This run uses the ASAP7 PDK with modified .lib files. The gates' delay, capacitance and power values were changed, so the results differ from those of the original ASAP7. The other PDK files (.lef, .gds, wire RC) are unchanged.

### src/rtl/datamem_pkg.sv
// Shared types and sizing helpers for the parametrised data memory.
package datamem_pkg;

  typedef enum logic {ST_INIT, ST_RUN} state_e;

  function automatic int calc_depth(input int addr_w);
    return 1 << addr_w;
  endfunction

  function automatic int calc_nbytes(input int data_w);
    return data_w / 8;
  endfunction

  // Only one or two registered read stages are supported.
  function automatic bit rd_lat_legal(input int lat);
    return (lat == 1) || (lat == 2);
  endfunction

  localparam int DEF_DATA_W = 16;
  localparam int DEF_ADDR_W = 4;
  localparam int DEF_RD_LAT = 1;
  localparam int DEPTH      = calc_depth(DEF_ADDR_W);
  localparam int NBYTES     = calc_nbytes(DEF_DATA_W);
  localparam bit RD_LAT_OK  = rd_lat_legal(DEF_RD_LAT);

endpackage

### src/rtl/datamem_if.sv
// Load/store bus between the CPU and datamem_param, keeping the *_DM naming.
// DATAMEM_BYTE_WRITE_EN adds the per-byte write enable be_DM.
interface datamem_if #(
  parameter int DATA_W = 16
);
  localparam int NBYTES = DATA_W / 8;

  logic              req_DM;
  logic              we_DM;
  logic [15:0]       addDM;
  logic [DATA_W-1:0] dataDM;
`ifdef DATAMEM_BYTE_WRITE_EN
  logic [NBYTES-1:0] be_DM;
`endif
  logic              ready_DM;
  logic              valid_DM;
  logic [DATA_W-1:0] outDM;
  logic              err_DM;

`ifdef DATAMEM_BYTE_WRITE_EN
  modport master (output req_DM, we_DM, addDM, dataDM, be_DM,
                  input  ready_DM, valid_DM, outDM, err_DM);
  modport slave  (input  req_DM, we_DM, addDM, dataDM, be_DM,
                  output ready_DM, valid_DM, outDM, err_DM);
`else
  modport master (output req_DM, we_DM, addDM, dataDM,
                  input  ready_DM, valid_DM, outDM, err_DM);
  modport slave  (input  req_DM, we_DM, addDM, dataDM,
                  output ready_DM, valid_DM, outDM, err_DM);
`endif

endinterface

### src/rtl/datamem_rdpipe.sv
// Read-result pipeline: LAT stages of {valid, err, data}; the last data stage
// only loads on a valid result so it doubles as the held outDM value.
module datamem_rdpipe #(
  parameter int DATA_W = 16,
  parameter int LAT    = 1
) (
  input  logic              clk,
  input  logic              rst,
  input  logic              in_valid,
  input  logic              in_err,
  input  logic [DATA_W-1:0] in_data,
  output logic              valid_o,
  output logic              err_o,
  output logic [DATA_W-1:0] data_o
);

  logic [LAT-1:0]    valid_q, valid_d;
  logic [LAT-1:0]    err_q, err_d;
  logic [DATA_W-1:0] data_q [LAT];
  logic [DATA_W-1:0] data_d [LAT];

  always_comb begin
    valid_d[0] = in_valid;
    err_d[0]   = in_err;
    data_d[0]  = in_data;
    for (int i = 1; i < LAT; i++) begin
      valid_d[i] = valid_q[i-1];
      err_d[i]   = err_q[i-1];
      data_d[i]  = data_q[i-1];
    end
    if (!valid_d[LAT-1]) data_d[LAT-1] = data_q[LAT-1];
  end

  always_ff @(posedge clk) begin
    if (rst) begin
      valid_q <= '0;
      err_q   <= '0;
      for (int i = 0; i < LAT; i++) data_q[i] <= '0;
    end else begin
      valid_q <= valid_d;
      err_q   <= err_d;
      for (int i = 0; i < LAT; i++) data_q[i] <= data_d[i];
    end
  end

  assign valid_o = valid_q[LAT-1];
  assign err_o   = err_q[LAT-1];
  assign data_o  = data_q[LAT-1];

endmodule

### src/rtl/datamem_param.sv
// Single-port data memory with post-reset clear, range check and pipelined reads.
// Optional per-byte writes are enabled by defining DATAMEM_BYTE_WRITE_EN.
module datamem_param
  import datamem_pkg::*;
#(
  parameter int DATA_W = 16,
  parameter int ADDR_W = 4,
  parameter int RD_LAT = 1
) (
  input  logic      clk,
  input  logic      rst,
  datamem_if.slave  bus
);

  localparam int MEM_DEPTH  = calc_depth(ADDR_W);
  localparam int MEM_NBYTES = calc_nbytes(DATA_W);
  // An unsupported latency falls back to a single read stage.
  localparam int PIPE_LAT   = rd_lat_legal(RD_LAT) ? RD_LAT : 1;

  state_e            state_q, state_d;
  logic [ADDR_W-1:0] init_cnt_q, init_cnt_d;
  logic              wr_err_q, wr_err_d;
  logic [DATA_W-1:0] mem_q [MEM_DEPTH];

  logic              addr_oor;
  logic [ADDR_W-1:0] addr_idx;
  logic              wr_en;
  logic [ADDR_W-1:0] wr_idx;
  logic [DATA_W-1:0] wr_data, wr_mask;
  logic              rd_valid, rd_err;
  logic [DATA_W-1:0] rd_data;
  logic              pipe_err;

  assign addr_idx = bus.addDM[ADDR_W-1:0];
  assign addr_oor = (bus.addDM >> ADDR_W) != 16'd0;

  always_comb begin
    state_d      = state_q;
    init_cnt_d   = init_cnt_q;
    wr_err_d     = 1'b0;
    wr_en        = 1'b0;
    wr_idx       = init_cnt_q;
    wr_data      = '0;
    wr_mask      = '1;
    rd_valid     = 1'b0;
    rd_err       = 1'b0;
    rd_data      = '0;
    bus.ready_DM = 1'b0;
    case (state_q)
      ST_INIT: begin
        wr_en      = 1'b1;
        init_cnt_d = init_cnt_q + 1'b1;
        if (init_cnt_q == ADDR_W'(MEM_DEPTH - 1)) state_d = ST_RUN;
      end
      ST_RUN: begin
        bus.ready_DM = 1'b1;
        // Reset wins over a request presented on the same edge.
        if (bus.req_DM && !rst) begin
          if (bus.we_DM) begin
            wr_err_d = addr_oor;
            wr_en    = !addr_oor;
            wr_idx   = addr_idx;
            wr_data  = bus.dataDM;
`ifdef DATAMEM_BYTE_WRITE_EN
            for (int i = 0; i < MEM_NBYTES; i++)
              wr_mask[i*8 +: 8] = {8{bus.be_DM[i]}};
`endif
          end else begin
            rd_valid = 1'b1;
            rd_err   = addr_oor;
            rd_data  = addr_oor ? '0 : mem_q[addr_idx];
          end
        end
      end
      default: state_d = ST_INIT;
    endcase
  end

  always_ff @(posedge clk) begin
    if (rst) begin
      state_q    <= ST_INIT;
      init_cnt_q <= '0;
      wr_err_q   <= 1'b0;
    end else begin
      state_q    <= state_d;
      init_cnt_q <= init_cnt_d;
      wr_err_q   <= wr_err_d;
    end
  end

  always_ff @(posedge clk) begin
    if (wr_en) mem_q[wr_idx] <= (mem_q[wr_idx] & ~wr_mask) | (wr_data & wr_mask);
  end

  datamem_rdpipe #(
    .DATA_W (DATA_W),
    .LAT    (PIPE_LAT)
  ) u_rdpipe (
    .clk      (clk),
    .rst      (rst),
    .in_valid (rd_valid),
    .in_err   (rd_err),
    .in_data  (rd_data),
    .valid_o  (bus.valid_DM),
    .err_o    (pipe_err),
    .data_o   (bus.outDM)
  );

  assign bus.err_DM = pipe_err | wr_err_q;

endmodule

### src/flat_wrapper.sv
// flat-port wrapper written by rule: the top's interface ports become plain ports
module datamem_param_flat import datamem_pkg::*;
#(
  parameter int DATA_W = 16,
  parameter int ADDR_W = 4,
  parameter int RD_LAT = 1
)
  (clk, rst, bus_req_DM, bus_we_DM, bus_addDM, bus_dataDM, bus_ready_DM, bus_valid_DM, bus_outDM, bus_err_DM);
  datamem_if #(.DATA_W(DATA_W)) bus_i ();
  input  logic clk;
  input  logic rst;
  input wire logic [$bits(bus_i.req_DM)-1:0] bus_req_DM;
  input wire logic [$bits(bus_i.we_DM)-1:0] bus_we_DM;
  input wire logic [$bits(bus_i.addDM)-1:0] bus_addDM;
  input wire logic [$bits(bus_i.dataDM)-1:0] bus_dataDM;
  output wire logic [$bits(bus_i.ready_DM)-1:0] bus_ready_DM;
  output wire logic [$bits(bus_i.valid_DM)-1:0] bus_valid_DM;
  output wire logic [$bits(bus_i.outDM)-1:0] bus_outDM;
  output wire logic [$bits(bus_i.err_DM)-1:0] bus_err_DM;
  assign bus_i.req_DM = bus_req_DM;
  assign bus_i.we_DM = bus_we_DM;
  assign bus_i.addDM = bus_addDM;
  assign bus_i.dataDM = bus_dataDM;
  assign bus_ready_DM = bus_i.ready_DM;
  assign bus_valid_DM = bus_i.valid_DM;
  assign bus_outDM = bus_i.outDM;
  assign bus_err_DM = bus_i.err_DM;
  datamem_param #(.DATA_W(DATA_W), .ADDR_W(ADDR_W), .RD_LAT(RD_LAT)) u_core (.clk(clk), .rst(rst), .bus(bus_i));
endmodule
### config.mk
export PLATFORM = asap7
export DESIGN_NAME = datamem_param_flat
export DESIGN_NICKNAME = d
export VERILOG_FILES = /design/src/rtl/datamem_pkg.sv /design/src/rtl/datamem_if.sv /design/src/rtl/datamem_rdpipe.sv /design/src/rtl/datamem_param.sv /design/src/flat_wrapper.sv
export SDC_FILE = /design/constraint.sdc
export NUM_CORES = 1
export LEC_CHECK = 0
export BUFFER_PORTS_ARGS = -buffer_cell BUFx2_ASAP7_75t_R
export CAP_MARGIN = 20
export CORE_AREA = 1.5 1.5 20.6 20.8
export CORNER = TC
export DETAILED_ROUTE_END_ITERATION = 10
export DIE_AREA = 0 0 22.1 22.3
export GPL_TIMING_DRIVEN = 0
export PLACE_DENSITY = 0.78
export SYNTH_ARGS = -nofsm -noshare
export SYNTH_HDL_FRONTEND = slang
export SYNTH_SLANG_ARGS = --single-unit
export TC_NLDM_LIB_FILES = /design/modified/asap7sc7p5t_AO_RVT_TT_nldm_211120.lib /design/modified/asap7sc7p5t_INVBUF_RVT_TT_nldm_220122.lib /design/modified/asap7sc7p5t_OA_RVT_TT_nldm_211120.lib /design/modified/asap7sc7p5t_SIMPLE_RVT_TT_nldm_211120.lib /design/modified/asap7sc7p5t_SEQ_RVT_TT_nldm_220123.lib
### constraint.sdc
# times in ps, capacitances in fF
create_clock -name clk -period 377 [get_ports clk]
set_clock_uncertainty 5 [all_clocks]
set_input_delay 75.4 -clock clk [delete_from_list [all_inputs] [get_ports clk]]
set_output_delay 75.4 -clock clk [all_outputs]
set_load 2 [all_outputs]
### asap7_excerpts/config.mk
# Excerpt of asap7/config.mk
# The design's config.mk overrides what is set with ?=.
export DONT_USE_CELLS          = *x1p*_ASAP7* *xp*_ASAP7*
export DONT_USE_CELLS          += SDF* ICG*
export MIN_ROUTING_LAYER       ?= M2
export MIN_CLK_ROUTING_LAYER   ?= M4
export MAX_ROUTING_LAYER       ?= M7
### asap7_excerpts/tech.lef
# Excerpt of asap7/lef/asap7_tech_1x_201209.lef
LAYER M2
  TYPE ROUTING ;
  DIRECTION HORIZONTAL ;
  WIDTH 0.018 ;
  PITCH 0.045 0.036 ;
END M2
LAYER M3
  TYPE ROUTING ;
  DIRECTION VERTICAL ;
  PITCH 0.036 ;
  WIDTH 0.018 ;
END M3
LAYER M4
  TYPE ROUTING ;
  DIRECTION HORIZONTAL ;
  PITCH 0.048 ;
  WIDTH 0.024 ;
END M4
LAYER M5
  TYPE ROUTING ;
  DIRECTION VERTICAL ;
  PITCH 0.048 ;
  WIDTH 0.024 ;
END M5
LAYER M6
  TYPE ROUTING ;
  DIRECTION HORIZONTAL ;
  PITCH 0.064 ;
  WIDTH 0.032 ;
END M6
LAYER M7
  TYPE ROUTING ;
  DIRECTION VERTICAL ;
  PITCH 0.064 ;
  WIDTH 0.032 ;
  TYPE ROUTING ;
  DIRECTION VERTICAL ;
END M7
# Excerpt of asap7/lef/asap7sc7p5t_28_R_1x_220121a.lef
SITE asap7sc7p5t
  CLASS CORE ;
  SIZE 0.054 BY 0.270 ;
END asap7sc7p5t
### asap7_excerpts/setRC.tcl
# Excerpt of asap7/setRC.tcl
# Resistance in kohm and capacitance in fF, per um of wire. Final timing uses extracted values instead.
set_layer_rc -layer M2 -resistance 4.62311E-02 -capacitance 1.84542E-01
set_layer_rc -layer M3 -resistance 3.63251E-02 -capacitance 1.53955E-01
set_layer_rc -layer M4 -resistance 2.03083E-02 -capacitance 1.89434E-01
set_layer_rc -layer M5 -resistance 1.93005E-02 -capacitance 1.71593E-01
set_layer_rc -layer M6 -resistance 1.18619E-02 -capacitance 1.76146E-01
set_layer_rc -layer M7 -resistance 1.25311E-02 -capacitance 1.47030E-01
set_wire_rc -signal -resistance 3.23151E-02 -capacitance 1.73323E-01
set_wire_rc -clock -resistance 5.13971E-02 -capacitance 1.44549E-01
### asap7_excerpts/modified/cells.lib
/* modified .lib (not the original values) */
/* An excerpt, not the whole library; the values are the modified ones that the flow read. Cells:
   for some kinds of gate, the type with the most instances after synthesis of run 1. Some cells of
   the worst setup path after layout of run 1 are included. Some of that path's arcs have their
   delay table, with only the index points near the path's slews and loads. Of an arc's conditions,
   only those that set its delay on the path are kept. Further tables are examples, with their first
   few index points only. All files have the units and conditions of the first. Everything else is
   left out. */
/* /design/modified/asap7sc7p5t_AO_RVT_TT_nldm_211120.lib (modified) */
library (asap7sc7p5t_AO_RVT_TT_nldm_211120) {
  delay_model : table_lookup;
  capacitive_load_unit (1,ff);
  leakage_power_unit : "1pW";
  time_unit : "1ps";
  voltage_unit : "1V";
  nom_voltage : 0.7;
  lu_table_template (delay_template_7x7_x1) {
    variable_1 : input_net_transition;
    variable_2 : total_output_net_capacitance;
  }
  cell (AO21x1_ASAP7_75t_R) {
    area : 0.08748;
    leakage_power () {
      value : 322.746;
    }
    pin (Y) {
      direction : output;
      function : "(A1 * A2) + (B)";
      max_capacitance : 46.08;
      timing () {
        related_pin : "B";
        timing_sense : positive_unate;
        timing_type : combinational;
        when : "(!A1 * A2)";
        cell_fall (delay_template_7x7_x1) {
          index_1 ("20, 40");
          index_2 ("0.72, 1.44");
          values ( \
            "28.31, 31.7959", \
            "33.283, 36.8864" \
          );
        }
      }
    }
    pin (A1) {
      direction : input;
      capacitance : 0.706152;
    }
    pin (A2) {
      direction : input;
      capacitance : 0.723925;
    }
    pin (B) {
      direction : input;
      capacitance : 0.724836;
    }
  }
}
/* /design/modified/asap7sc7p5t_INVBUF_RVT_TT_nldm_220122.lib (modified) */
library (asap7sc7p5t_INVBUF_RVT_TT_nldm_211120) {
  lu_table_template (delay_template_7x7_x1) {
    variable_1 : input_net_transition;
    variable_2 : total_output_net_capacitance;
  }
  cell (BUFx2_ASAP7_75t_R) {
    area : 0.0729;
    leakage_power () {
      value : 347.886;
    }
    pin (Y) {
      direction : output;
      function : "A";
      max_capacitance : 92.16;
      timing () {
        related_pin : "A";
        timing_sense : positive_unate;
        timing_type : combinational;
        cell_fall (delay_template_7x7_x1) {
          index_1 ("5, 10, 20, 40");
          index_2 ("11.52, 23.04, 46.08");
          values ( \
            "41.5629, 63.0348, 105.798", \
            "43.5102, 65.0214, 107.76", \
            "47.6477, 69.1483, 111.968", \
            "55.2027, 76.6077, 119.32" \
          );
        }
      }
    }
    pin (A) {
      direction : input;
      capacitance : 0.486194;
    }
  }
  cell (INVx1_ASAP7_75t_R) {
    area : 0.04374;
    leakage_power () {
      value : 88.5047;
    }
    pin (Y) {
      direction : output;
      function : "!A";
      max_capacitance : 46.08;
    }
    pin (A) {
      direction : input;
      capacitance : 0.588932;
    }
  }
  cell (INVx8_ASAP7_75t_R) {
    area : 0.1458;
    pin (Y) {
      direction : output;
      function : "!A";
      max_capacitance : 368.64;
      timing () {
        related_pin : "A";
        timing_sense : negative_unate;
        timing_type : combinational;
        cell_fall (delay_template_7x7_x1) {
          index_1 ("5, 10, 20, 40");
          index_2 ("5.76, 11.52, 23.04");
          values ( \
            "7.41103, 10.4081, 16.3217", \
            "9.39414, 12.5795, 18.595", \
            "12.2349, 16.3916, 22.8197", \
            "15.9602, 21.7297, 30.3859" \
          );
        }
      }
    }
    pin (A) {
      direction : input;
      capacitance : 4.38004;
    }
  }
}
/* /design/modified/asap7sc7p5t_OA_RVT_TT_nldm_211120.lib (modified) */
library (asap7sc7p5t_OA_RVT_TT_nldm_211120) {
  lu_table_template (delay_template_7x7_x1) {
    variable_1 : input_net_transition;
    variable_2 : total_output_net_capacitance;
  }
  cell (OA211x2_ASAP7_75t_R) {
    area : 0.11664;
    leakage_power () {
      value : 308.97;
    }
    pin (Y) {
      direction : output;
      function : "(A1 * B * C) + (A2 * B * C)";
      max_capacitance : 92.16;
      timing () {
        related_pin : "A1";
        timing_sense : positive_unate;
        timing_type : combinational;
        cell_rise (delay_template_7x7_x1) {
          index_1 ("5, 10, 20");
          index_2 ("1.44, 2.88");
          values ( \
            "21.8813, 25.3636", \
            "23.0533, 26.54", \
            "25.6276, 29.1017" \
          );
        }
      }
    }
    pin (A1) {
      direction : input;
      capacitance : 0.595472;
    }
    pin (A2) {
      direction : input;
      capacitance : 0.630628;
    }
    pin (B) {
      direction : input;
      capacitance : 0.480451;
    }
    pin (C) {
      direction : input;
      capacitance : 0.493434;
    }
  }
}
/* /design/modified/asap7sc7p5t_SIMPLE_RVT_TT_nldm_211120.lib (modified) */
library (asap7sc7p5t_SIMPLE_RVT_TT_nldm_211120) {
  lu_table_template (delay_template_7x7_x1) {
    variable_1 : input_net_transition;
    variable_2 : total_output_net_capacitance;
  }
  power_lut_template (power_template_7x7_x1) {
    variable_1 : input_transition_time;
    variable_2 : total_output_net_capacitance;
  }
  cell (AND3x1_ASAP7_75t_R) {
    area : 0.08748;
    leakage_power () {
      value : 140.056;
    }
    pin (Y) {
      direction : output;
      function : "(A * B * C)";
      max_capacitance : 46.08;
      internal_power () {
        related_pin : "C";
        rise_power (power_template_7x7_x1) {
          index_1 ("5, 10");
          index_2 ("0.72, 1.44, 2.88");
          values ( \
            "0.175954, 0.18363, 0.191879", \
            "0.170168, 0.177492, 0.185791" \
          );
        }
      }
    }
    pin (A) {
      direction : input;
      capacitance : 0.53078;
    }
    pin (B) {
      direction : input;
      capacitance : 0.497714;
    }
    pin (C) {
      direction : input;
      capacitance : 0.497061;
    }
  }
  cell (AND4x2_ASAP7_75t_R) {
    area : 0.11664;
    pin (Y) {
      direction : output;
      function : "(A * B * C * D)";
      max_capacitance : 92.16;
      timing () {
        related_pin : "A";
        timing_sense : positive_unate;
        timing_type : combinational;
        cell_fall (delay_template_7x7_x1) {
          index_1 ("10, 20");
          index_2 ("2.88, 5.76, 11.52");
          values ( \
            "18.5193, 22.9637, 31.2587", \
            "21.5787, 25.9771, 34.276" \
          );
        }
      }
    }
    pin (A) {
      direction : input;
      capacitance : 0.534692;
    }
    pin (B) {
      direction : input;
      capacitance : 0.496039;
    }
    pin (C) {
      direction : input;
      capacitance : 0.493815;
    }
    pin (D) {
      direction : input;
      capacitance : 0.509234;
    }
  }
  cell (NAND2x1_ASAP7_75t_R) {
    area : 0.08748;
    leakage_power () {
      value : 187.033;
    }
    pin (Y) {
      direction : output;
      function : "(!A) + (!B)";
      max_capacitance : 46.08;
      timing () {
        related_pin : "B";
        timing_sense : negative_unate;
        timing_type : combinational;
        cell_rise (delay_template_7x7_x1) {
          index_1 ("40, 80");
          index_2 ("5.76, 11.52, 23.04");
          values ( \
            "63.9788, 98.8408, 168.716", \
            "85.5002, 121.465, 190.684" \
          );
        }
      }
      internal_power () {
        related_pin : "B";
        rise_power (power_template_7x7_x1) {
          index_1 ("5, 10");
          index_2 ("0.72, 1.44, 2.88");
          values ( \
            "0.347072, 0.360878, 0.37206", \
            "0.333418, 0.344235, 0.356747" \
          );
        }
      }
    }
    pin (A) {
      direction : input;
      capacitance : 0.821852;
    }
    pin (B) {
      direction : input;
      capacitance : 0.821975;
    }
  }
  cell (NOR2x1_ASAP7_75t_R) {
    area : 0.08748;
    leakage_power () {
      value : 115.709;
    }
    pin (Y) {
      direction : output;
      function : "(!A * !B)";
      max_capacitance : 46.08;
      timing () {
        related_pin : "A";
        timing_sense : negative_unate;
        timing_type : combinational;
        cell_fall (delay_template_7x7_x1) {
          index_1 ("80, 160, 320");
          index_2 ("0.72, 1.44");
          values ( \
            "22.0378, 26.4676", \
            "29.7857, 35.8636", \
            "40.7892, 48.934" \
          );
        }
      }
    }
    pin (A) {
      direction : input;
      capacitance : 0.86117;
    }
    pin (B) {
      direction : input;
      capacitance : 0.874775;
    }
  }
  cell (OR4x1_ASAP7_75t_R) {
    area : 0.10206;
    leakage_power () {
      value : 129.687;
    }
    pin (Y) {
      direction : output;
      function : "(A) + (B) + (C) + (D)";
      max_capacitance : 46.08;
      timing () {
        related_pin : "A";
        timing_sense : positive_unate;
        timing_type : combinational;
        cell_rise (delay_template_7x7_x1) {
          index_1 ("5, 10, 20");
          index_2 ("0.72, 1.44, 2.88");
          values ( \
            "13.9014, 17.0591, 23.0568", \
            "15.6471, 18.7899, 24.7931", \
            "18.6495, 21.7941, 27.8052" \
          );
        }
      }
    }
    pin (A) {
      direction : input;
      capacitance : 0.703487;
    }
    pin (B) {
      direction : input;
      capacitance : 0.651189;
    }
    pin (C) {
      direction : input;
      capacitance : 0.646377;
    }
    pin (D) {
      direction : input;
      capacitance : 0.669334;
    }
  }
  cell (XNOR2x2_ASAP7_75t_R) {
    area : 0.16038;
    leakage_power () {
      value : 371.363;
    }
    pin (Y) {
      direction : output;
      function : "(A * B) + (!A * !B)";
      max_capacitance : 92.16;
      timing () {
        related_pin : "A";
        timing_sense : positive_unate;
        timing_type : combinational;
        when : "B";
        cell_rise (delay_template_7x7_x1) {
          index_1 ("5, 10");
          index_2 ("1.44, 2.88");
          values ( \
            "18.5456, 21.6754", \
            "19.5234, 22.6529" \
          );
        }
      }
    }
    pin (A) {
      direction : input;
      capacitance : 1.21582;
    }
    pin (B) {
      direction : input;
      capacitance : 1.17544;
    }
  }
}
/* /design/modified/asap7sc7p5t_SEQ_RVT_TT_nldm_220123.lib (modified) */
library (asap7sc7p5t_SEQ_RVT_TT_nldm_220123) {
  lu_table_template (delay_template_7x7) {
    variable_1 : input_net_transition;
    variable_2 : total_output_net_capacitance;
  }
  power_lut_template (passive_power_template_7x1) {
    variable_1 : input_transition_time;
  }
  cell (DFFHQNx1_ASAP7_75t_R) {
    area : 0.2916;
    leakage_power () {
      value : 312.442;
    }
    pin (QN) {
      direction : output;
      function : "IQN";
      max_capacitance : 46.08;
      timing () {
        related_pin : "CLK";
        timing_sense : non_unate;
        timing_type : rising_edge;
        cell_rise (delay_template_7x7) {
          index_1 ("5, 10, 20, 40");
          index_2 ("1.44, 2.88, 5.76");
          values ( \
            "52.7937, 60.8888, 74.4625", \
            "54.5595, 62.6564, 76.2283", \
            "57.8844, 65.9803, 79.5534", \
            "63.3954, 71.4972, 85.0659" \
          );
        }
      }
    }
    pin (CLK) {
      direction : input;
      capacitance : 0.531704;
      internal_power () {
        when : "(!D * !QN)";
        fall_power (passive_power_template_7x1) {
          index_1 ("5, 10");
          values ( \
            "1.01569, 1.00962" \
          );
        }
      }
    }
    pin (D) {
      direction : input;
      capacitance : 0.625881;
    }
    ff (IQN,IQNN) {
      clocked_on : "CLK";
      next_state : "!D";
    }
  }
}
# results with the modified .lib
== After elaboration in Yosys (flattened, before gate mapping) ==
Memories as Yosys holds them, arrays and structs flattened.
Index checks and enable logic that the tools add are counted.

* Bits in registers: 8
* RAM bits: 272
* Output and inout bits: 19
* Word-level logic and storage cells: 47
* Memories: 2

* Add/subtract/negate cells: 1
* Eq/ne operators: 1
* Multiplexer cells: 27
* Bitwise operators: 4
* Reductions and logical operators: 7

{| class="wikitable"
|+ Memories
! name !! depth !! bits a word !! rd ports !! clocked after Yosys merged registers in !! wr ports !! line !! RTL
|-
| u_core.mem_q || 16 || 16 || 1 || 0 || 1 || datamem_param.sv:23 || <nowiki>logic [DATA_W-1:0] mem_q [MEM_DEPTH];</nowiki>
|-
| u_core.u_rdpipe.data_q || 1 || 16 || 1 || 0 || 1 || datamem_rdpipe.sv:19 || <nowiki>logic [DATA_W-1:0] data_q [LAT];</nowiki>
|}

{| class="wikitable"
|+ Operator list
! cell !! number
|-
| 16-bit 2-to-1 mux || 9
|-
| 16-bit nonzero test || 1
|-
| 16-bit OR reduction || 1
|-
| 1-bit 2-to-1 mux || 14
|-
| 4-bit 2-to-1 mux || 3
|-
| 4-bit OR reduction || 2
|-
| 4-bit by 1-bit adder with 4-bit output, second input constant || 1
|-
| 4-bit equality test, second input constant || 1
|-
| 1-bit inverter || 3
|-
| 1-bit zero test || 2
|-
| 1-bit case mux with 2 select lines || 1
|-
| 1-bit logical AND || 1
|-
| 1-bit OR || 1
|}

== Depth between registers and ports, before layout ==
Gate-level depths: netlist of run 1.

* Word-level depth: 7
* Gate-level depth with buffers: 10
* Gate-level depth less buffers: 6

== Hierarchy ==
A second synthesis of run 1 with hierarchy kept.

* Cells, all modules: 1589
* Area total of the unflattened synthesis: 199.396 sq um

{| class="wikitable"
|+ Modules (own cells, without submodules)
! module !! instances !! cells an instance !! area an instance (sq um)
|-
| datamem_param || 1 || 1498 || 187.892
|-
| datamem_rdpipe || 1 || 91 || 11.504
|}

== Worst setup path before layout of run 1 ==
OpenSTA, ideal clock, no wires.

* Kind: input -> register
* Start point: input rst
* End point: memory u_core.mem_q[9][10]
* Library setup time: 21.7 ps
* Arrival: 336.0 ps
* Required time: 350.3 ps
* Slack: 14.3 ps
* Stages on the path: 10
* Cells stage by stage: BUFx4f > INVx2 > AND4x2 > BUFx6f > OA21x2 > AND3x1 > BUFx6f > NAND2x2 > BUFx12f > AOI21x1

* Longest elaborated chain between the ends: 6
* Elaborated cells between the ends (all ways): 10
* Those cells by class: 8 x mux; 2 x reduce/logical

{| class="wikitable"
|+ RTL lines
! what !! line !! RTL
|-
| from (decl) || flat_wrapper.sv:11 || <nowiki>input logic rst;</nowiki>
|-
| 1-bit zero test * || datamem_param.sv:58 || <nowiki>if (bus.req_DM && !rst) begin</nowiki>
|-
| 1-bit logical AND * || datamem_param.sv:58 ||
|-
| 1-bit 2-to-1 mux || datamem_param.sv:58 ||
|-
| 1-bit case mux with 2 select lines || datamem_param.sv:49 || <nowiki>case (state_q)</nowiki>
|-
| 1-bit 2-to-1 mux || datamem_param.sv:92 || <nowiki>if (wr_en) mem_q[wr_idx] <= (mem_q[wr_idx] & ~wr_mask) | (wr_data & wr_mask);</nowiki>
|-
| 1-bit 2-to-1 mux (not written as such) || datamem_param.sv:92 ||
|-
| to (decl) || datamem_param.sv:23 ||
|}

Every way passes the cells marked *; elsewhere a longest branch is shown, timed or not.

== Worst setup path in the final report of run 1 ==
* Start point: register u_core.state_q
* End point: memory u_core.mem_q[14][11]

* Longest elaborated chain between the ends: 4
* Elaborated cells between the ends (all ways): 6
* Those cells by class: 5 x mux; 1 x bitwise

{| class="wikitable"
|+ RTL lines
! what !! line !! RTL
|-
| from (decl) || datamem_param.sv:20 || <nowiki>state_e state_q, state_d;</nowiki>
|-
| from (signal assigned) || datamem_param.sv:85 || <nowiki>state_q <= state_d;</nowiki>
|-
| 1-bit inverter (no source line) || n/a ||
|-
| 1-bit case mux with 2 select lines || datamem_param.sv:49 ||
|-
| 1-bit 2-to-1 mux || datamem_param.sv:92 ||
|-
| 1-bit 2-to-1 mux (not written as such) || datamem_param.sv:92 ||
|}

Several ways; a longest one is shown, not always the timed one.

== Cells and area after synthesis of run 1, for the excerpt's cell types ==
{| class="wikitable"
|+ Cells by type
! library cell !! number !! area of all instances (sq um)
|-
| DFFHQNx1 || 280 || 81.648
|-
| NAND2x1 || 200 || 17.496
|-
| AND3x1 || 162 || 14.172
|-
| INVx1 || 128 || 5.599
|-
| AO21x1 || 120 || 10.498
|-
| OA211x2 || 116 || 13.530
|-
| BUFx2 || 91 || 6.634
|-
| NOR2x1 || 50 || 4.374
|-
| OR4x1 || 45 || 4.593
|-
| XNOR2x2 || 2 || 0.321
|-
| INVx8 || 1 || 0.146
|-
| AND4x2 || 1 || 0.117
|-
| types not in the excerpt (16) || 314 || 33.986
|-
| all cells || 1510 || 193.112
|}

== Cell delays on the worst setup path of the routed design of run 1 ==
Loads are pin plus wire capacitance. Wire resistance can move a delay away from a plain table lookup.

* Kind: register -> register
* Clock arrival at the launching flip-flop: 110.8 ps

{| class="wikitable"
|+ Arc by arc
! library cell !! pins !! transitions !! wire delay to the input (ps) !! input slew (ps) !! load capacitance (fF) !! arc delay (ps) !! arrival at the output (ps)
|-
| DFFHQNx1 || CLK->QN || rise->rise || 0.0 || 16.7 || 2.31 || 61.6 || 172.3
|-
| BUFx12f || A->Y || rise->rise || 0.3 || 33.4 || 11.86 || 29.6 || 202.2
|-
| INVx8 || A->Y || rise->fall || 0.7 || 17.3 || 6.47 || 11.7 || 214.5
|-
| AND4x2 || A->Y || fall->fall || 0.9 || 13.4 || 5.46 || 23.0 || 238.4
|-
| BUFx6f || A->Y || fall->fall || 0.8 || 20.9 || 8.31 || 28.6 || 267.7
|-
| BUFx2 || A->Y || fall->fall || 0.6 || 17.2 || 11.63 || 45.9 || 314.3
|-
| NAND2x1 || B->Y || fall->rise || 1.3 || 52.5 || 13.48 || 116.2 || 431.7
|-
| NOR2x1 || A->Y || rise->fall || 4.6 || 200.1 || 0.85 || 33.7 || 470.0
|-
| AO21x1 || B->Y || fall->fall || 0.1 || 35.8 || 0.76 || 32.4 || 502.4
|}

* Arrival: 502.5 ps
* Required time: 475.4 ps
* Slack: -27.1 ps

# results with the modified .lib
==> impl_metrics.json, run 1 <==
{
  "cts_root_buf": "BUFx4",
  "dp_cells": 1703,
  "fin_hold_ws_ps": 12.5,
  "ys_ff_latch": 280,
  "fmax_mhz": 2470,
  "num_vias": 14700,
  "numCtsBuffers": 38,
  "failed_checks": "negative setup slack",
  "cp.required_ps": 475,
  "nNetsFinal": 1656,
  "period_needed_ps": 404,
  "maxCapViolCount": 0,
  "placed_area_sq_um": 201,
  "die-area_sq_um": 493,
  "detailed_place_hpwl_microns": 3960,
  "die_h_microns": 22.3,
  "wl_per_cell_microns": 3.04,
  "path_delay_family": "simple AND/OR/NAND/NOR gates",
  "swShare": 0.162,
  "coreArea_sq_um": 365,
  "fill_cells": 1925,
  "path_class": "flip-flop to flip-flop",
  "setup_viol_count_final": 41,
  "crit_path_max_incr_delay_ps": 116,
  "clkTransAtPathRegs_ps": 18,
  "arrival_ps": 502,
  "worstPathCellList": "BUFx12f -> INVx8 -> AND4x2 -> BUFx6f -> BUFx2 -> NAND2x1 -> NOR2x1 -> AO21x1",
  "pin_count": 55,
  "yosys_warnings": 1,
  "tightest_slew_ps": 200,
  "yosys-top-cells-area": "DFFHQNx1, NAND2x1, AND3x1",
  "ant_nets": 0,
  "setup-tns-final_ps": -573,
  "power.density_nw_per_um2": 16100,
  "power.internal_w": 0.00285,
  "die_w_microns": 22.1,
  "cts_tree": "built",
  "worstReg2RegStart": "u_core.state_q",
  "outcome": "finished with violations",
  "synth_top_area_frac": 0.423,
  "grt_pass1_wl_microns": 7690,
  "fin_area_sq_um": 211,
  "mostFrequentLayoutCell": "DFFHQNx1",
  "routed_wl_microns": 5400,
  "finalMaxSlewViolations": 0,
  "timing_hold_violations_final": 0,
  "synthCells": 1510,
  "layout.cells.non_filler": 1777,
  "grt_usage": 0.129,
  "yosysSeqAreaShare": 0.423,
  "pwr-share-clk": 0.317,
  "synth_area_per_cell_sq_um": 0.128,
  "crit_path_end_kind": "flip-flop",
  "rows": 71,
  "cts_max_path_buffers": 3,
  "critPathLaunch": "u_core.state_q",
  "max_slew_margin": 0.375,
  "place_ws_ps": -47.1,
  "drt_iter0_markers": 369,
  "initial_core_util": 0.528,
  "avgViaCountPerCell": 8.27,
  "dr.pass1.iters": 4,
  "grt_pass1_vias": 12600,
  "drc": 0,
  "ys_types": 28,
  "critPathMaxFanout": 10,
  "finalCritPeriodShare": 1.07,
  "synth_area_sq_um": 193,
  "grt_max_degree": 11,
  "antenna_cells": 0,
  "layout-drive-gt1-share": 0.339,
  "slowest_stage": "NAND2x1",
  "clock_latency_ps": 112,
  "htreeDepth": 2,
  "numPortBuffers": 51,
  "p_comb_frac": 0.124,
  "switchingPower_w": 0.000551,
  "place.gp.congestion": 0.667,
  "gr-total-overflow": 0,
  "peakVddDrop_v": 0.00510,
  "syn_to_final_growth_pct": 9.38,
  "crit_path_start_kind": "flip-flop",
  "rsz0062_at_grt": "true",
  "final-seq-area_sq_um": 81.6,
  "worstHoldStart": "bus_dataDM[2]",
  "syn-num-nets": 1546,
  "layout_common_cells": "DFFHQNx1, NAND2x1, AND3x1, BUFx2, INVx1",
  "p_leak_nw": 393,
  "p_seq_frac": 0.560,
  "yosys.area.top_type": "DFFHQNx1",
  "min_path_type": "primary input to flip-flop",
  "multi_input_area_sq_um": 95.7,
  "clkSinkCount": 280,
  "setup_ws_ps": -27.1,
  "worst-path-buf-inv": 4
}
[worst register-to-register path, delay by kind of cell, from the launching register on]
family          cells  stage delay, ps
simple gates        3             180
buf+inv             4             118
flops               1              62
compound gates      1              32
[Yosys cell counts]
master,number
AND2x2,38
AND3x1,162
AND3x4,2
AND4x2,1
AO21x1,120
AOI211x1,12
AOI21x1,73
BUFx12f,2
BUFx2,91
BUFx3,16
BUFx4f,3
BUFx6f,7
DFFHQNx1,280
INVx1,128
INVx2,2
INVx8,1
NAND2x1,200
NAND2x2,9
NOR2x1,50
OA211x2,116
OA21x2,105
OAI21x1,4
OR2x2,31
OR2x4,1
OR3x1,5
OR4x1,45
OR5x1,4
XNOR2x2,2
[cell type report]
type                       count  area share
inverter                     131      0.0277
multi-input combinational    980       0.453
clock buffer                  55      0.0389
buffer                       119      0.0487
timing repair buffer          70      0.0253
tap                          142      0.0196
sequential                   280       0.387
[layer usage]
| layer | vias to the layer above | routed length [microns] | GRT usage |
|---|---|---|---|
| M1 | 5344 | - | - |
| M2 | 7943 | 1760 | 0.298 |
| M3 | 1217 | 2510 | 0.252 |
| M4 | 171 | 908 | 0.0444 |
| M5 | 11 | 199 | 0.0332 |
| M6 | 2 | 9 | 0 |
| M7 | - | 8 | 0.00181 |
[through the flow]
stage | total power [W] | util
after global routing | 0.00344 | 0.578
after global placement | 0.00236 | 0.550
after floorplan | 0.00231 | -
after detailed placement | 0.00237 | 0.550
final | 0.00340 | 0.578
after CTS | 0.00339 | 0.573
[cell families (layout without fill, tap and decap cells)]
| logic type | after synthesis | after routing | synth area share |
|---|---|---|---|
| AOI/OAI and AO/OA | 430 | 430 | 0.237 |
| xor gates and xnor gates | 2 | 2 | 0.00166 |
| buffers and inverters | 250 | 375 | 0.0818 |
| DFF | 280 | 280 | 0.423 |
| and+or+nand+nor | 548 | 548 | 0.256 |
[repair_timing]
| item | in CTS | in global routing |
|---|---|---|
| hold buffers | 2 | 0 |
| pin swaps | 0 | 2 |
| setup buffers | 0 | 16 |
| cloned | 0 | 1 |
| endpoints found under the setup margin | 35 | 157 |
| gates resized for setup | 2 | 18 |
| hold endpoints to repair | 1 | 0 |
[final timing paths]
check / endpoint / slack (ps) / cells after the start
hold reg to reg: u_core.mem_q[7][2] / 52 / 1
setup reg to reg: u_core.mem_q[14][11] / -27 / 8
hold / removal: u_core.mem_q[1][2] / 12 / 3
setup / recovery: u_core.mem_q[14][11] / -27 / 8
[flip-flops by register name, indices dropped and copies added, names as in the netlist]
register / cells
u_core.state_q: 1
u_core.u_rdpipe.err_o: 1
u_core.mem_q: 256
u_core.init_cnt_q: 4
u_core.wr_err_q: 1
u_core.u_rdpipe.valid_o: 1
u_core.u_rdpipe.data_q: 16
[power groups by stage]
stage	Clock, W	Combinational [W]	Sequential, W
2_1_floorplan	0	0.000362	0.00195
3_3_place_gp	0	0.000409	0.00195
3_5_place_dp	0	0.000411	0.00196
4_1_cts	0.00107	0.000413	0.00190
5_1_grt	0.00111	0.000430	0.00190
6_report	0.00108	0.000420	0.00190
No activity file was read; power rests on OpenSTA's default activity.
==> run 2, diff against run 1 <==
==> constraint.sdc (replaced) <==
# times in ps, capacitances in fF
create_clock -name clk -period 377 [get_ports clk]
set_clock_uncertainty 5 [all_clocks]
set_input_delay 37.7 -clock clk [delete_from_list [all_inputs] [get_ports clk]]
set_output_delay 37.7 -clock clk [all_outputs]
set_load 2 [all_outputs]
# results with the modified .lib
==> run 2 against run 1 <==
  * Utilization increased by 0.68 points
  * Die area is the same
  * Highest routed layer unchanged
  * First-iteration DRC count down 5.1%
  * Largest power group unchanged
  * The flow still finishes with violations (negative setup slack)
  * Sequential power is essentially flat
  * Global-route usage up 0.097 points
  * Cell count rose by 1.9%
  * Maximum frequency increased by 0.74%
  * Critical path type unchanged
  * Count of clock-buffer cells in the layout did not move
  * Cell area up 1.2%
  * Power increased by 0.32%
  * Clock power about the same
  * Routed wire length is 1.2% higher
==> impl_metrics.json, run 2 (synthesis gave the netlist of run 1 again) <==
{
  "grt_max_degree": 11,
  "setup_viol_count_final": 40,
  "cts_tree": "built",
  "period_needed_ps": 401,
  "worstReg2RegStart": "u_core.state_q",
  "reg.largest.list": "u_core.mem_q x256, u_core.u_rdpipe.data_q x16, u_core.init_cnt_q x4",
  "setup-tns-final_ps": -579,
  "initial_core_util": 0.528,
  "finalCritPeriodShare": 1.06,
  "layout-drive-gt1-share": 0.352,
  "antenna_cells": 0,
  "largest_reg_flops": 256,
  "avgViaCountPerCell": 8.25,
  "htreeDepth": 2,
  "path_class": "flip-flop to flip-flop",
  "grt_usage": 0.130,
  "max_slew_margin": 0.392,
  "mostFrequentLayoutCell": "DFFHQNx1",
  "crit_path_end_kind": "flip-flop",
  "crit_path_start_kind": "flip-flop",
  "cts_max_path_buffers": 3,
  "clock_latency_ps": 112,
  "place.gp.congestion": 0.667,
  "min_path_type": "primary input to flip-flop",
  "finalMaxSlewViolations": 0,
  "num_vias": 14900,
  "detailed_place_hpwl_microns": 3960,
  "die_w_microns": 22.1,
  "cts_root_buf": "BUFx4",
  "die_h_microns": 22.3,
  "setup_ws_ps": -24.1,
  "ff2ff_path_depth": 8,
  "tightest_slew_ps": 195,
  "rows": 71,
  "fmax_mhz": 2490,
  "p_leak_nw": 399,
  "numCtsBuffers": 38,
  "p_seq_frac": 0.558,
  "coreArea_sq_um": 365,
  "arrival_ps": 492,
  "cp.required_ps": 467,
  "placed_area_sq_um": 201,
  "syn_to_final_growth_pct": 10.7,
  "grt_pass1_wl_microns": 7770,
  "regMostFlops": "u_core.mem_q",
  "gr-total-overflow": 0,
  "ant_nets": 0,
  "die-area_sq_um": 493,
  "outcome": "finished with violations",
  "pin_count": 55,
  "timing_hold_violations_final": 0,
  "drt_iter0_markers": 350,
  "worstHoldStart": "bus_we_DM",
  "pwr-share-clk": 0.316,
  "maxCapViolCount": 0,
  "numPortBuffers": 51,
  "rsz0062_at_grt": "true",
  "layout_common_cells": "DFFHQNx1, NAND2x1, BUFx2, AND3x1, INVx1",
  "switchingPower_w": 0.000555,
  "r2r_slack_ps": -24,
  "drc": 0,
  "p_comb_frac": 0.126,
  "clkSinkCount": 280,
  "swShare": 0.163,
  "routed_wl_microns": 5460,
  "whs_endpoint": "u_core.u_rdpipe.valid_o",
  "critPathMaxFanout": 10,
  "grt_pass1_vias": 12800,
  "peakVddDrop_v": 0.00510,
  "hold_path_depth": 4,
  "failed_checks": "negative setup slack",
  "dr.pass1.iters": 4,
  "reg2reg_to": "u_core.mem_q[6][13]",
  "nNetsFinal": 1690,
  "fin_area_sq_um": 214,
  "power.density_nw_per_um2": 16000,
  "power.internal_w": 0.00285,
  "clkTransAtPathRegs_ps": 17,
  "wl_per_cell_microns": 3.01
}
[run 2: final cells by class]
type | instances | area [sq um]
Fill cell | 1903 | 152
Multi-Input combinational cell | 980 | 95.7
Sequential cell | 280 | 81.6
Buffer | 119 | 10.3
Clock buffer | 55 | 8.21
Timing Repair Buffer | 104 | 7.81
Inverter | 131 | 5.86
Tap cell | 142 | 4.14
[run 2: metrics by stage]
step	utilization	setup slack [ps]	hold WS [ps]	total power, W	std cells
after floorplan	-	28.7	50.6	0.00231	1510
after global placement	0.550	-12.8	52.5	0.00236	1703
after detailed placement	0.550	-13.3	52.9	0.00237	1703
after CTS	0.578	-16.1	0.0236	0.00339	1787
after global routing	0.585	-30.2	1.72	0.00345	1811
final	0.585	-24.1	5.45	0.00341	1811
[run 2: worst max-delay path by stage]
stage	startpoint	endpoint	slack [ps]
after floorplan	u_core.state_q	u_core.mem_q[9][10]	29
after global placement	bus_addDM[2]	u_core.u_rdpipe.data_q[0][4]	-13
after detailed placement	u_core.state_q	u_core.mem_q[6][11]	-13
after CTS	u_core.state_q	u_core.mem_q[6][11]	-16
after global routing	u_core.state_q	u_core.mem_q[6][11]	-30
final	u_core.state_q	u_core.mem_q[6][13]	-24
[run 2: power by group through the flow]
stage | Clock (W) | Sequential (W) | Combinational, W
6_report | 0.00108 | 0.00190 | 0.000429
3_5_place_dp | 0 | 0.00196 | 0.000411
5_1_grt | 0.00111 | 0.00190 | 0.000439
4_1_cts | 0.00107 | 0.00190 | 0.000420
3_3_place_gp | 0 | 0.00195 | 0.000409
2_1_floorplan | 0 | 0.00195 | 0.000362
[run 2: critical path: stages, from the launching register on]
cell and delay, ps:
DFFHQNx1 61, BUFx12f 31, INVx8 13, AND4x2 40
BUFx6f 30, BUFx2 48, NAND2x1 93, AND3x1 39
AOI21x1 15
[run 2: per-layer routing]
layer | global-route usage | vias up | wire length [microns]
M6 | 0 | 2 | 15
M4 | 0.0444 | 170 | 879
M5 | 0.0332 | 10 | 199
M7 | 0.00181 | - | 8
M2 | 0.299 | 8086 | 1810
M3 | 0.255 | 1260 | 2550
M1 | - | 5412 | -
[run 2: what timing repair did]
item / CTS / global route
setup buffers: 0 / 16
endpoints found under the setup margin: 35 / 157
gates resized for setup: 2 / 18
gates cloned: 0 / 1
hold buffers: 29 / 7
hold endpoints to repair: 118 / 10
pin swaps: 0 / 2
==> run 3, diff against run 2 <==
Settings changed: TNS_END_PERCENT set to 1.
Clock period 377 ps to 488 ps, I/O delays scaled along.
# results with the modified .lib
==> run 3 against run 2 <==
  * Combinational power decreased by 24%
  * Cell area fell by 1.4%
  * Setup slack gained 110 ps
  * Global-route usage about the same
  * Critical endpoint is now u_core.mem_q[6][11]
  * Critical path depth unchanged
  * Count of clock-buffer cells in the layout is the same
  * Register-to-register slack improved by 110 ps
  * Maximum frequency shrank 0.63%
  * Worst hold slack got worse by 0.21 ps
  * Largest power group unchanged
  * Sequential power decreased by 23%
  * The run now ends clean
==> impl_metrics.json, run 3 (synthesis gave the netlist of run 1 again) <==
{
  "post-cts-setup-buffers": 0,
  "regMostFlops": "u_core.mem_q",
  "grtUsagem2": 0.299,
  "crit_path_start_kind": "flip-flop",
  "numCtsBuffers": 38,
  "clkTransAtPathRegs_ps": 18,
  "syn_to_final_growth_pct": 9.08,
  "rows": 71,
  "placed_area_sq_um": 201,
  "finalCritPeriodShare": 0.827,
  "dp_cells": 1703,
  "nNetsFinal": 1657,
  "setup-tns-final_ps": 0,
  "pin_count": 55,
  "largest_reg_flops": 256,
  "grt_max_degree": 11,
  "cts_max_path_buffers": 3,
  "worstReg2RegStart": "u_core.state_q",
  "use_m4": 0.0440,
  "gr-total-overflow": 0,
  "ff2ff_path_depth": 8,
  "htreeDepth": 2,
  "crit_path_max_incr_delay_ps": 95,
  "power.density_nw_per_um2": 12500,
  "drt_iter0_markers": 380,
  "rsz0062_at_grt": "false",
  "fmax_mhz": 2480,
  "setup_viol_count_final": 0,
  "cts_root_buf": "BUFx4",
  "grt_pass1_wl_microns": 7740,
  "grt_usage": 0.129,
  "dr.pass1.iters": 4,
  "coreArea_sq_um": 365,
  "place.gp.congestion": 0.667,
  "layout.cells.non_filler": 1778,
  "period_needed_ps": 404,
  "fin_area_sq_um": 211,
  "cp.required_ps": 578,
  "critPathLaunch": "u_core.state_q",
  "routed_wl_microns": 5410,
  "wl_per_cell_microns": 3.04,
  "min_path_type": "primary input to flip-flop",
  "fill_cells": 1899,
  "initial_core_util": 0.528,
  "avgViaCountPerCell": 8.28,
  "grt_use_m3": 0.253,
  "path_class": "flip-flop to flip-flop",
  "critPathMaxFanout": 10,
  "p_leak_nw": 384,
  "die_w_microns": 22.1,
  "postLayoutCoreUtil": 0.576,
  "drc": 0,
  "slowest_stage": "NAND2x1",
  "layout_common_cells": "DFFHQNx1, NAND2x1, BUFx2, AND3x1, INVx1",
  "worstPathCellList": "BUFx12f -> INVx8 -> AND4x2 -> BUFx6f -> BUFx2 -> NAND2x1 -> AND3x1 -> AOI21x1",
  "grt_pass1_vias": 12700,
  "layout-drive-gt1-share": 0.338,
  "outcome": "finished, final reports clean",
  "max_slew_margin": 0.387,
  "reg.largest.list": "u_core.mem_q x256, u_core.u_rdpipe.data_q x16, u_core.init_cnt_q x4",
  "finalMaxSlewViolations": 0,
  "numPortBuffers": 51,
  "timing_hold_violations_final": 0,
  "die-area_sq_um": 493,
  "r2r_slack_ps": 84,
  "fin_hold_ws_ps": 5.24,
  "maxCapViolCount": 0,
  "grt_busiest_layer": "M2",
  "arrival_ps": 493,
  "reg2reg_to": "u_core.mem_q[6][11]",
  "detailed_place_hpwl_microns": 3960,
  "die_h_microns": 22.3,
  "clock_latency_ps": 112,
  "peakVddDrop_v": 0.00392,
  "tightest_slew_ps": 196,
  "mostFrequentLayoutCell": "DFFHQNx1",
  "cts_tree": "built",
  "crit_path_end_kind": "flip-flop",
  "ant_nets": 0,
  "endpoint": "u_core.mem_q[6][11]",
  "num_vias": 14700,
  "antenna_cells": 0,
  "clkSinkCount": 280
}
-- run 3: cell count changes in the layout (fill, tap and decap cells not counted) --
cell,change
BUFx2,-6
BUFx3,-22
BUFx4f,-3
BUFx6f,-2
NAND2x1,+1
NAND2x2,-1
OR4x1,+1
OR4x2,-1
-- run 3: timing repair --
item | in CTS | in global routing
hold buffers | 20 | 0
endpoints found under the hold margin | 83 | 0
resized for setup | 0 | 0
-- run 3: area by class of cell --
class	count	area (sq um)	area share
timing repair buffer	71	5.18	0.0246
sequential	280	81.6	0.388
tap	142	4.14	0.0197
inverter	131	5.86	0.0278
buffer	119	9.93	0.0471
multi-input combinational	980	95.7	0.454
clock buffer	55	8.21	0.0390
-- run 3: metrics by stage --
step / setup slack [ps] / total power, W
5_1_grt: 80.1 / 0.00266
4_1_cts: 94.9 / 0.00262
3_3_place_gp: 87.1 / 0.00183
3_5_place_dp: 90.5 / 0.00183
6_report: 84.3 / 0.00263
2_1_floorplan: 140 / 0.00179
-- run 3: how the worst min path moves through the flow --
stage          cells past startpoint           startpoint  slack [ps]                   to
6_report                           4        bus_dataDM[2]           5  u_core.mem_q[13][2]
5_1_grt                            4        bus_dataDM[2]        0.04   u_core.mem_q[1][2]
4_1_cts                            4        bus_dataDM[2]           3   u_core.mem_q[2][2]
3_5_place_dp                       1   u_core.mem_q[7][2]          53   u_core.mem_q[7][2]
3_3_place_gp                       1  u_core.mem_q[7][14]          53  u_core.mem_q[7][14]
2_1_floorplan                      1   u_core.mem_q[7][0]          51   u_core.mem_q[7][0]
-- run 3: worst max-delay path, delay by kind of cell, from the launching register on --
family | cells | cell delay, ps
flip-flops | 1 | 61
AO/OA/AOI/OAI | 1 | 15
buffers and inverters | 4 | 122
AND/OR/NAND/NOR | 3 | 176
-- run 3: power by group --
part           switching, W  internal, W
Clock              0.000251     0.000581
Sequential        0.0000573      0.00141
Combinational      0.000118     0.000208
Total              0.000427      0.00220
-- run 3: metal layers --
layer	routed length, microns	up-vias	part of all wire
M1	-	5346	-
M2	1800	7958	0.33
M3	2520	1251	0.47
M4	887	150	0.16
M5	192	8	0.035
M6	9	2	0.0017
M7	8	-	0.0015
